File: src/rtl/uart_tx_arbiter.sv
// Round-robin arbiter sharing one UART transmitter between NUM_REQ requesters.
// Latches the granted byte, launches it with a one-cycle valid, then follows tx_busy.
module uart_tx_arbiter #(
  parameter int unsigned NUM_REQ      = 4,
  parameter int unsigned DATA_WIDTH   = 8,
  parameter int unsigned BUSY_TIMEOUT = 16
) (
  input  logic                            clk_i,
  input  logic                            rst_ni,
  input  logic [NUM_REQ-1:0]              req_i,
  input  logic [NUM_REQ*DATA_WIDTH-1:0]   data_in_i,
  input  logic [NUM_REQ-1:0]              par_en_in_i,
  input  logic                            tx_busy_i,
  output logic [DATA_WIDTH-1:0]           tx_data_o,
  output logic                            tx_par_en_o,
  output logic                            tx_data_valid_o,
  output logic [NUM_REQ-1:0]              ack_o,
  output logic [NUM_REQ-1:0]              done_o,
  output logic                            timeout_err_o,
  output logic [$clog2(NUM_REQ)-1:0]      active_id_o
);

  localparam int unsigned IdW    = $clog2(NUM_REQ);
  localparam int unsigned TimerW = $clog2(BUSY_TIMEOUT);

  typedef enum logic [1:0] {StIdle, StLaunch, StWaitBusy, StWaitDone} state_e;

  state_e                  state_q, state_d;
  logic [IdW-1:0]          ptr_q, ptr_d;
  logic [TimerW-1:0]       timer_q, timer_d;
  logic [DATA_WIDTH-1:0]   tx_data_q, tx_data_d;
  logic                    tx_par_en_q, tx_par_en_d;
  logic                    valid_q, valid_d;
  logic [NUM_REQ-1:0]      ack_q, ack_d;
  logic [NUM_REQ-1:0]      done_q, done_d;
  logic                    timeout_q, timeout_d;
  logic [IdW-1:0]          active_id_q, active_id_d;

  logic [DATA_WIDTH-1:0]   data_arr [NUM_REQ];
  logic                    sel_valid;
  logic [IdW-1:0]          sel_id;
  logic [IdW-1:0]          idx;
  logic [IdW-1:0]          next_ptr;

  for (genvar g = 0; g < NUM_REQ; g++) begin : gen_unpack
    assign data_arr[g] = data_in_i[g*DATA_WIDTH +: DATA_WIDTH];
  end

  // First set request at or after ptr, wrapping modulo NUM_REQ.
  always_comb begin
    sel_valid = 1'b0;
    sel_id    = '0;
    idx       = '0;
    for (int unsigned i = 0; i < NUM_REQ; i++) begin
      idx = IdW'((32'(ptr_q) + i) % NUM_REQ);
      if (!sel_valid && req_i[idx]) begin
        sel_valid = 1'b1;
        sel_id    = idx;
      end
    end
  end

  assign next_ptr = (active_id_q == IdW'(NUM_REQ - 1)) ? '0 : active_id_q + IdW'(1);

  always_comb begin
    state_d     = state_q;
    ptr_d       = ptr_q;
    timer_d     = timer_q;
    tx_data_d   = tx_data_q;
    tx_par_en_d = tx_par_en_q;
    active_id_d = active_id_q;
    valid_d     = 1'b0;
    ack_d       = '0;
    done_d      = '0;
    timeout_d   = 1'b0;

    case (state_q)
      StIdle: begin
        if (sel_valid) begin
          tx_data_d   = data_arr[sel_id];
          tx_par_en_d = par_en_in_i[sel_id];
          active_id_d = sel_id;
          valid_d     = 1'b1;
          state_d     = StLaunch;
        end
      end
      StLaunch: begin
        timer_d = '0;
        state_d = StWaitBusy;
      end
      StWaitBusy: begin
        if (tx_busy_i) begin
          ack_d[active_id_q] = 1'b1;
          state_d            = StWaitDone;
        end else if (timer_q == TimerW'(BUSY_TIMEOUT - 2)) begin
          // This cycle's increment would reach BUSY_TIMEOUT-1: give up on the frame.
          timeout_d = 1'b1;
          ptr_d     = next_ptr;
          state_d   = StIdle;
        end else begin
          timer_d = timer_q + TimerW'(1);
        end
      end
      StWaitDone: begin
        if (!tx_busy_i) begin
          done_d[active_id_q] = 1'b1;
          ptr_d               = next_ptr;
          state_d             = StIdle;
        end
      end
      default: state_d = StIdle;
    endcase
  end

  always_ff @(posedge clk_i or negedge rst_ni) begin
    if (!rst_ni) begin
      state_q     <= StIdle;
      ptr_q       <= '0;
      timer_q     <= '0;
      tx_data_q   <= '0;
      tx_par_en_q <= 1'b0;
      valid_q     <= 1'b0;
      ack_q       <= '0;
      done_q      <= '0;
      timeout_q   <= 1'b0;
      active_id_q <= '0;
    end else begin
      state_q     <= state_d;
      ptr_q       <= ptr_d;
      timer_q     <= timer_d;
      tx_data_q   <= tx_data_d;
      tx_par_en_q <= tx_par_en_d;
      valid_q     <= valid_d;
      ack_q       <= ack_d;
      done_q      <= done_d;
      timeout_q   <= timeout_d;
      active_id_q <= active_id_d;
    end
  end

  assign tx_data_o       = tx_data_q;
  assign tx_par_en_o     = tx_par_en_q;
  assign tx_data_valid_o = valid_q;
  assign ack_o           = ack_q;
  assign done_o          = done_q;
  assign timeout_err_o   = timeout_q;
  assign active_id_o     = active_id_q;

endmodule

File: config.mk
export PLATFORM = asap7
export DESIGN_NAME = uart_tx_arbiter
export DESIGN_NICKNAME = d
export VERILOG_FILES = /design/src/rtl/uart_tx_arbiter.sv
export SDC_FILE = /design/constraint.sdc
export NUM_CORES = 1
export LEC_CHECK = 0
export BUFFER_PORTS_ARGS = -buffer_cell BUFx2_ASAP7_75t_R
export CORE_UTILIZATION = 46
export CORNER = BC
export CTS_CLUSTER_DIAMETER = 50
export DETAILED_ROUTE_END_ITERATION = 10
export PLACE_DENSITY = 0.84
export SYNTH_ARGS = -nofsm -noshare
export SYNTH_HDL_FRONTEND = slang
export SYNTH_SLANG_ARGS = --single-unit
File: constraint.sdc
# times in ps, capacitances in fF
create_clock -name clk_i -period 190 [get_ports clk_i]
set_clock_uncertainty 10 [all_clocks]
set_input_delay 0 -clock clk_i [delete_from_list [all_inputs] [get_ports clk_i]]
set_output_delay 0 -clock clk_i [all_outputs]
set_load 10 [all_outputs]
==> reports/qor.csv, run 1 <==
stage,metric,value,unit
outcome,status,"complete, but fails checks",
outcome,violations,negative setup slack,
sta,setup_tns,-104,ps
layout,regArea,11.0,um2
floorplan,dieArea,85.2,um2
placed_design,port_buffers,63,
critical_path,crit_path_end_kind,flop,
layout,multi_input_area,11.1,um2
power,p_comb_frac,0.612,
routing,firstDrtPassIters,3,
layout,antenna_cells,0,
grt,overflow,0,
sta,timing.hold.ws,2.72,ps
critical_path,worstPathArrival,217,ps
yosys,ys_types,29,
critical_path,path_cells,AND2x2 > AO21x2 > AOI221x1 > BUFx3 > AND2x2 > AO21x1 > AO221x1,
yosys,synth_fa_ha_area_frac,0,
clock_tree,cts_sinks,29,
critical_path,max_stage_delay,50,ps
grt,grt_max_degree,30,
clock_tree,cts_tree,built,
flow_run,maxCapViolCount,0,
critical_path,crit_fanout,10,
yosys,yosys_warnings,1,
sta,worst_pin_slew,96.0,ps
clock_tree,clk_latency,37,ps
yosys,ys_top_cells_by_count,"AND2x2 (32), INVx1 (31), DFFASRHQNx1 (29), AO21x1 (25), AND3x1 (12)",
critical_path,cp.required,205,ps
floorplan,die_w,9.23,um
clock_tree,htree_levels,2,
routing,drcViolationCount,0,
critical_path,r2r_start,ptr_q[1],
clock_tree,cts_buffers,5,
power,switchingPower,639,uW
routing,dr_total_vias,2372,
yosys,synthSimpleGateAreaFrac,0.217,
routing,ant_nets,0,
grt,grt_usage,0.101,
yosys,yosys.area.top_type,DFFASRHQNx1,
layout,final_nets,383,
clock_tree,clkTransAtPathRegs,22,ps
floorplan,die_h,9.23,um
placed_design,place_ws,-7.09,ps
grt,grt_pass1_wl,1.09,mm
critical_path,critPathCapture,tx_par_en_o,
floorplan,initial_core_util,0.477,
power,power.share.clock,0.135,
sta,rsz0062_at_grt,yes,
yosys,synth_most_common_cell,AND2x2,
clock_tree,clock_path_buffers,2,
critical_path,crit_slowest_cell,DFFASRHQNx1,
power,p_sw_frac,0.441,
sta,hold_violations,0,
yosys,ys_ff_latch,29,
floorplan,io_pins,64,
yosys,netlist_top_cells_area,"DFFASRHQNx1 (46%), AND2x2 (12%), AO21x1 (9.1%), INVx1 (5.6%), AND3x1 (4.4%)",
yosys,synthArstFlopShare,1.00,
critical_path,r2r_setup_slack,-13,ps
sta,fin_crit,203,ps
min_path,hp-class,input port to flop,
critical_path,startpoint_type,flop,
layout,areaGrowthSynthToFinish,54.2,%
clock_tree,cts_root_buffer,BUFx2,
layout,fillers,237,
yosys,synthFlopType,DFFASRHQNx1,
yosys,avgSynthCellArea,0.134,um2
sta,setup_viol,9,
power,ir_drop,8.18,mV
sta,fin_ws,-12.5,ps
routing,drt_iter0_drc,40,
yosys,synth_top_area_frac,0.457,
power,leakage,0.0187,uW
yosys,synth_xor_area_frac,0.0133,
yosys,synth_compound_area_frac,0.223,
power,p_int,810,uW
critical_path,r2r_cells,7,
routing,viasPerCell,6.04,
sta,finalCritPeriodShare,1.07,
floorplan,core_area,50.4,um2
critical_path,crit_top_cell,AND2x2,
critical_path,worst-setup-path-type,flop to flop,
floorplan,rows,26,
routing,wire_per_inst,1.70,um
sta,finalMaxSlewViolations,0,
placed_design,dp.final_hpwl,400,um
yosys,syn_inst,179,
power,seqPwrFrac,0.253,
placed_design,gp_congestion,0.526,
yosys,seq_area_frac_synth,0.457,
yosys,syn_area,24.0,um2
yosys,synth_comb_area_leader,compound AO/OA/AOI/OAI gates,
power,p_per_area,39100,nW/um2
critical_path,timing.rr.end,tx_par_en_o,
sta,fmax,4940,MHz
routing,routed_wl,668,um
critical_path,crit_path_start,ptr_q[1],
layout,drive_gt1_frac,0.572,
sta,max_slew_margin,0.700,
grt,grt_pass1_vias,2403,
power by group through the flow:
stage	Sequential, uW	Clock, uW	Combinational, uW
CTS	366	195	872
global placement	369	0	827
floorplan	349	0	688
finish	366	196	887
detailed placement	370	0	833
global route	371	201	912
cells by family after synthesis:
family	count (synthesis)
compound gates	49
xor+xnor	2
buf+inv	40
flops	29
other cells	1
simple gates	58
registers in the layout, summed over array words and instances (netlist names):
name / count
tx_data_o: 8
ack_o: 4
done_o: 4
timer_q: 4
active_id_o: 2
ptr_q: 2
state_q: 2
timeout_err_o: 1
tx_data_valid_o: 1
tx_par_en_o: 1
layout make-up:
cell class	count	area share
multi-input combinational	110	0.298
sequential	29	0.296
tie	29	0.0342
inverter	32	0.0381
timing repair buffer	133	0.268
clock buffer	8	0.0244
tap	52	0.0409
timing repair:
item	CTS	global route
hold endpoints to repair	51	0
endpoints found under the setup margin	9	9
setup buffers	0	0
pin swaps	0	0
gates cloned	1	0
gates resized for setup	1	0
hold buffers	58	0
metal layers:
layer  vias to the layer above  track usage  routed length, um
M5                           0       0.0581                 54
M4                          57       0.0285                 66
M2                        1226        0.192                200
M1                         892            -                  -
M3                         197        0.215                347
M6                           0            0                  0
M7                           -            0                  0
worst max-delay path, delay by kind of cell (launching register included):
| kind | cells | cell delay, ps |
|---|---|---|
| buffers and inverters | 1 | 22 |
| AND/OR/NAND/NOR | 2 | 38 |
| flip-flops | 1 | 50 |
| AO/OA/AOI/OAI | 4 | 68 |
per-stage QoR:
step           std cells   util  cell area (um2)  total power [uW]
2_1_floorplan        207      -             25.3              1040
3_3_place_gp         326  0.630             31.8              1200
4_1_cts              393  0.735             37.1              1430
5_1_grt              393  0.735             37.1              1480
3_5_place_dp         326  0.630             31.8              1200
6_report             393  0.735             37.1              1450
worst min path at each step:
stage	to	cells after the start	slack, ps	from
4_1_cts	tx_data_o[6]	5	1	data_in_i[14]
2_1_floorplan	ack_o[0]	0	-27	rst_ni
5_1_grt	tx_data_o[3]	5	2	data_in_i[27]
6_report	tx_data_o[3]	5	3	data_in_i[27]
3_3_place_gp	ack_o[0]	1	8	rst_ni
3_5_place_dp	done_o[2]	1	8	rst_ni
layout by cell type, fill, tap and decap left out, types with 2 or more instances in the layout:
| cell type | instances |
|---|---|
| OA21x2 | 6 |
| AND3x1 | 12 |
| NAND2x1 | 2 |
| AO21x1 | 24 |
| BUFx3 | 11 |
| AO221x2 | 4 |
| BUFx2 | 127 |
| TIEHIx1 | 29 |
| AO32x1 | 2 |
| BUFx12 | 2 |
| DFFASRHQNx1 | 29 |
| INVx1 | 31 |
| AND2x2 | 32 |
| OR2x2 | 3 |
| AO21x2 | 2 |
| OR4x1 | 3 |
| AO221x1 | 7 |
| OA211x2 | 2 |
| NOR2x1 | 3 |
No activity file was read; power rests on OpenSTA's default activity.
==> run 2: changes to the inputs <==
--- a/config.mk
+++ b/config.mk
@@ -11,6 +11,7 @@
 export CTS_CLUSTER_DIAMETER = 50
 export DETAILED_ROUTE_END_ITERATION = 10
 export PLACE_DENSITY = 0.84
+export RECOVER_POWER = 100
 export SYNTH_ARGS = -nofsm -noshare
 export SYNTH_HDL_FRONTEND = slang
 export SYNTH_SLANG_ARGS = --single-unit
==> run 2 against run 1 <==
  * The run still ends with negative setup slack unresolved
  * Sequential share of layout area barely moved
  * Hold slack got worse by 0.23 ps
  * Via count rose by 1.3%
  * Critical path depth did not move
  * Non-clock buffer count did not move
  * Power fell by 0.34%
  * Worst setup slack got worse by 0.51 ps
  * Global-route usage did not move
  * Highest routed layer unchanged
==> reports/qor.csv, run 2 (synthesized netlist as in run 1, its figures left out) <==
stage,metric,value,unit
outcome,status,"complete, but fails checks",
outcome,violations,negative setup slack,
floorplan,die_w,9.23,um
floorplan,initial_core_util,0.477,
clock_tree,cts_buffers,5,
layout,fillers,240,
layout,final_nets,383,
critical_path,cp.required,205,ps
critical_path,crit_path_start,ptr_q[1],
grt,overflow,0,
power,power.share.clock,0.136,
critical_path,worst-setup-path-type,flop to flop,
clock_tree,cts_sinks,29,
power,switchingPower,640,uW
critical_path,crit_fanout,10,
placed_design,port_buffers,63,
layout,multi_input_area,11.1,um2
flow_run,maxCapViolCount,0,
critical_path,critPathCapture,tx_data_o[6],
clock_tree,cts_tree,built,
critical_path,r2r_setup_slack,-13,ps
sta,max_slew_margin,0.702,
grt,grt_pass1_vias,2403,
sta,finalMaxSlewViolations,0,
routing,routed_wl,673,um
critical_path,worstPathArrival,218,ps
routing,m3_length,350,um
layout,largest_reg_flops,8,
layout,areaGrowthSynthToFinish,54.0,%
placed_design,dp_cells,326,
floorplan,io_pins,64,
critical_path,r2r_start,ptr_q[1],
sta,hold_violations,0,
sta,worst_pin_slew,95.5,ps
routing,viasPerCell,6.11,
clock_tree,cts_setup_buffers,0,
min_path,hp-class,input port to flop,
power,ir_drop,8.17,mV
sta,rsz0062_at_grt,yes,
power,leakage,0.0186,uW
floorplan,core_area,50.4,um2
layout,regArea,11.0,um2
power,p_comb_frac,0.611,
placed_design,dp.final_hpwl,400,um
routing,dr_total_vias,2403,
sta,finalCritPeriodShare,1.07,
power,p_per_area,39000,nW/um2
power,p_sw_frac,0.443,
clock_tree,clk_latency,37,ps
sta,setup_tns,-109,ps
routing,firstDrtPassIters,4,
grt,grt_usage,0.101,
critical_path,timing.rr.end,tx_data_o[6],
layout,drive_gt1_frac,0.572,
floorplan,die_h,9.23,um
routing,drt_iter0_drc,34,
critical_path,startpoint_type,flop,
floorplan,rows,26,
sta,fmax,4920,MHz
clock_tree,clock_path_buffers,2,
grt,grt_pass1_wl,1.09,mm
routing,wl_m4,75,um
routing,wl_m2,193,um
critical_path,crit_path_end_kind,flop,
routing,ant_nets,0,
layout,final_core_util,0.734,
clock_tree,clkTransAtPathRegs,23,ps
sta,timing.hold.ws,2.49,ps
critical_path,r2r_cells,7,
sta,setup_viol,9,
floorplan,dieArea,85.2,um2
layout,finalNonFillerCells,393,
clock_tree,htree_levels,2,
power,finalPower,1440,uW
power,p_int,804,uW
power,seqPwrFrac,0.253,
layout,layout_common_cells,"BUFx2 (131), AND2x2 (32), INVx1 (31), DFFASRHQNx1 (29), TIEHIx1 (29)",
routing,wire_per_inst,1.71,um
sta,fin_crit,203,ps
placed_design,gp_congestion,0.526,
layout,antenna_cells,0,
clock_tree,cts_root_buffer,BUFx2,
grt,grt_max_degree,30,
sta,fin_ws,-13.1,ps
routing,drcViolationCount,0,
layout,layout_commonest_cell,BUFx2,
-- run 2: cell types whose count changed in the layout (fill, tap and decap cells not counted) --
cell and change:
BUFx2 +4, BUFx3 -4
-- run 2: worst min-delay path by stage --
| stage | end | slack (ps) | depth (start not counted) | startpoint |
|---|---|---|---|---|
| after floorplan | ack_o[0] | -27 | 0 | rst_ni |
| after CTS | tx_data_o[6] | 1 | 5 | data_in_i[14] |
| after global placement | ack_o[0] | 8 | 1 | rst_ni |
| final | tx_data_o[3] | 2 | 5 | data_in_i[27] |
| after detailed placement | done_o[2] | 8 | 1 | rst_ni |
| after global routing | tx_data_o[3] | 2 | 5 | data_in_i[27] |
-- run 2: power by group through the flow --
stage          Clock, uW  Combinational [uW]  Sequential (uW)
5_1_grt              201                 906              371
3_5_place_dp           0                 833              370
2_1_floorplan          0                 688              349
4_1_cts              195                 872              366
3_3_place_gp           0                 827              369
6_report             196                 883              366
-- run 2: worst max-delay path, cell delays in order, from the launching register on --
cell	delay (ps)
DFFASRHQNx1	50
AND2x2	20
AO21x2	21
AOI221x1	17
BUFx3	22
AND2x2	18
AO21x1	12
AO221x1	19
-- run 2: through the flow --
stage          worst slack (ps)  cell area (um2)
2_1_floorplan             -18.9             25.3
3_3_place_gp              -5.08             31.8
3_5_place_dp              -7.09             31.8
4_1_cts                   -7.31             37.1
5_1_grt                   -16.1             37.0
6_report                  -13.1             37.0
-- run 2: metal layers --
metal,vias to the layer above,share of wire,GRT usage
M3,220,0.52,0.215
M6,0,0,0
M7,-,0,0
M2,1233,0.29,0.192
M4,58,0.11,0.0285
M1,892,-,-
M5,0,0.080,0.0581
-- run 2: layout make-up --
cell class                 count  area share
clock buffer                   8      0.0244
inverter                      32      0.0382
multi-input combinational    110       0.299
sequential                    29       0.297
tap                           52      0.0410
tie                           29      0.0343
timing repair buffer         133       0.267
-- run 2: repair_timing --
action / 4_1_cts / 5_1_grt
resized for setup: 1 / 0
cloned: 1 / 0
endpoints found under the setup margin: 9 / 9
endpoints found under the hold margin: 51 / 0
hold buffers: 58 / 0
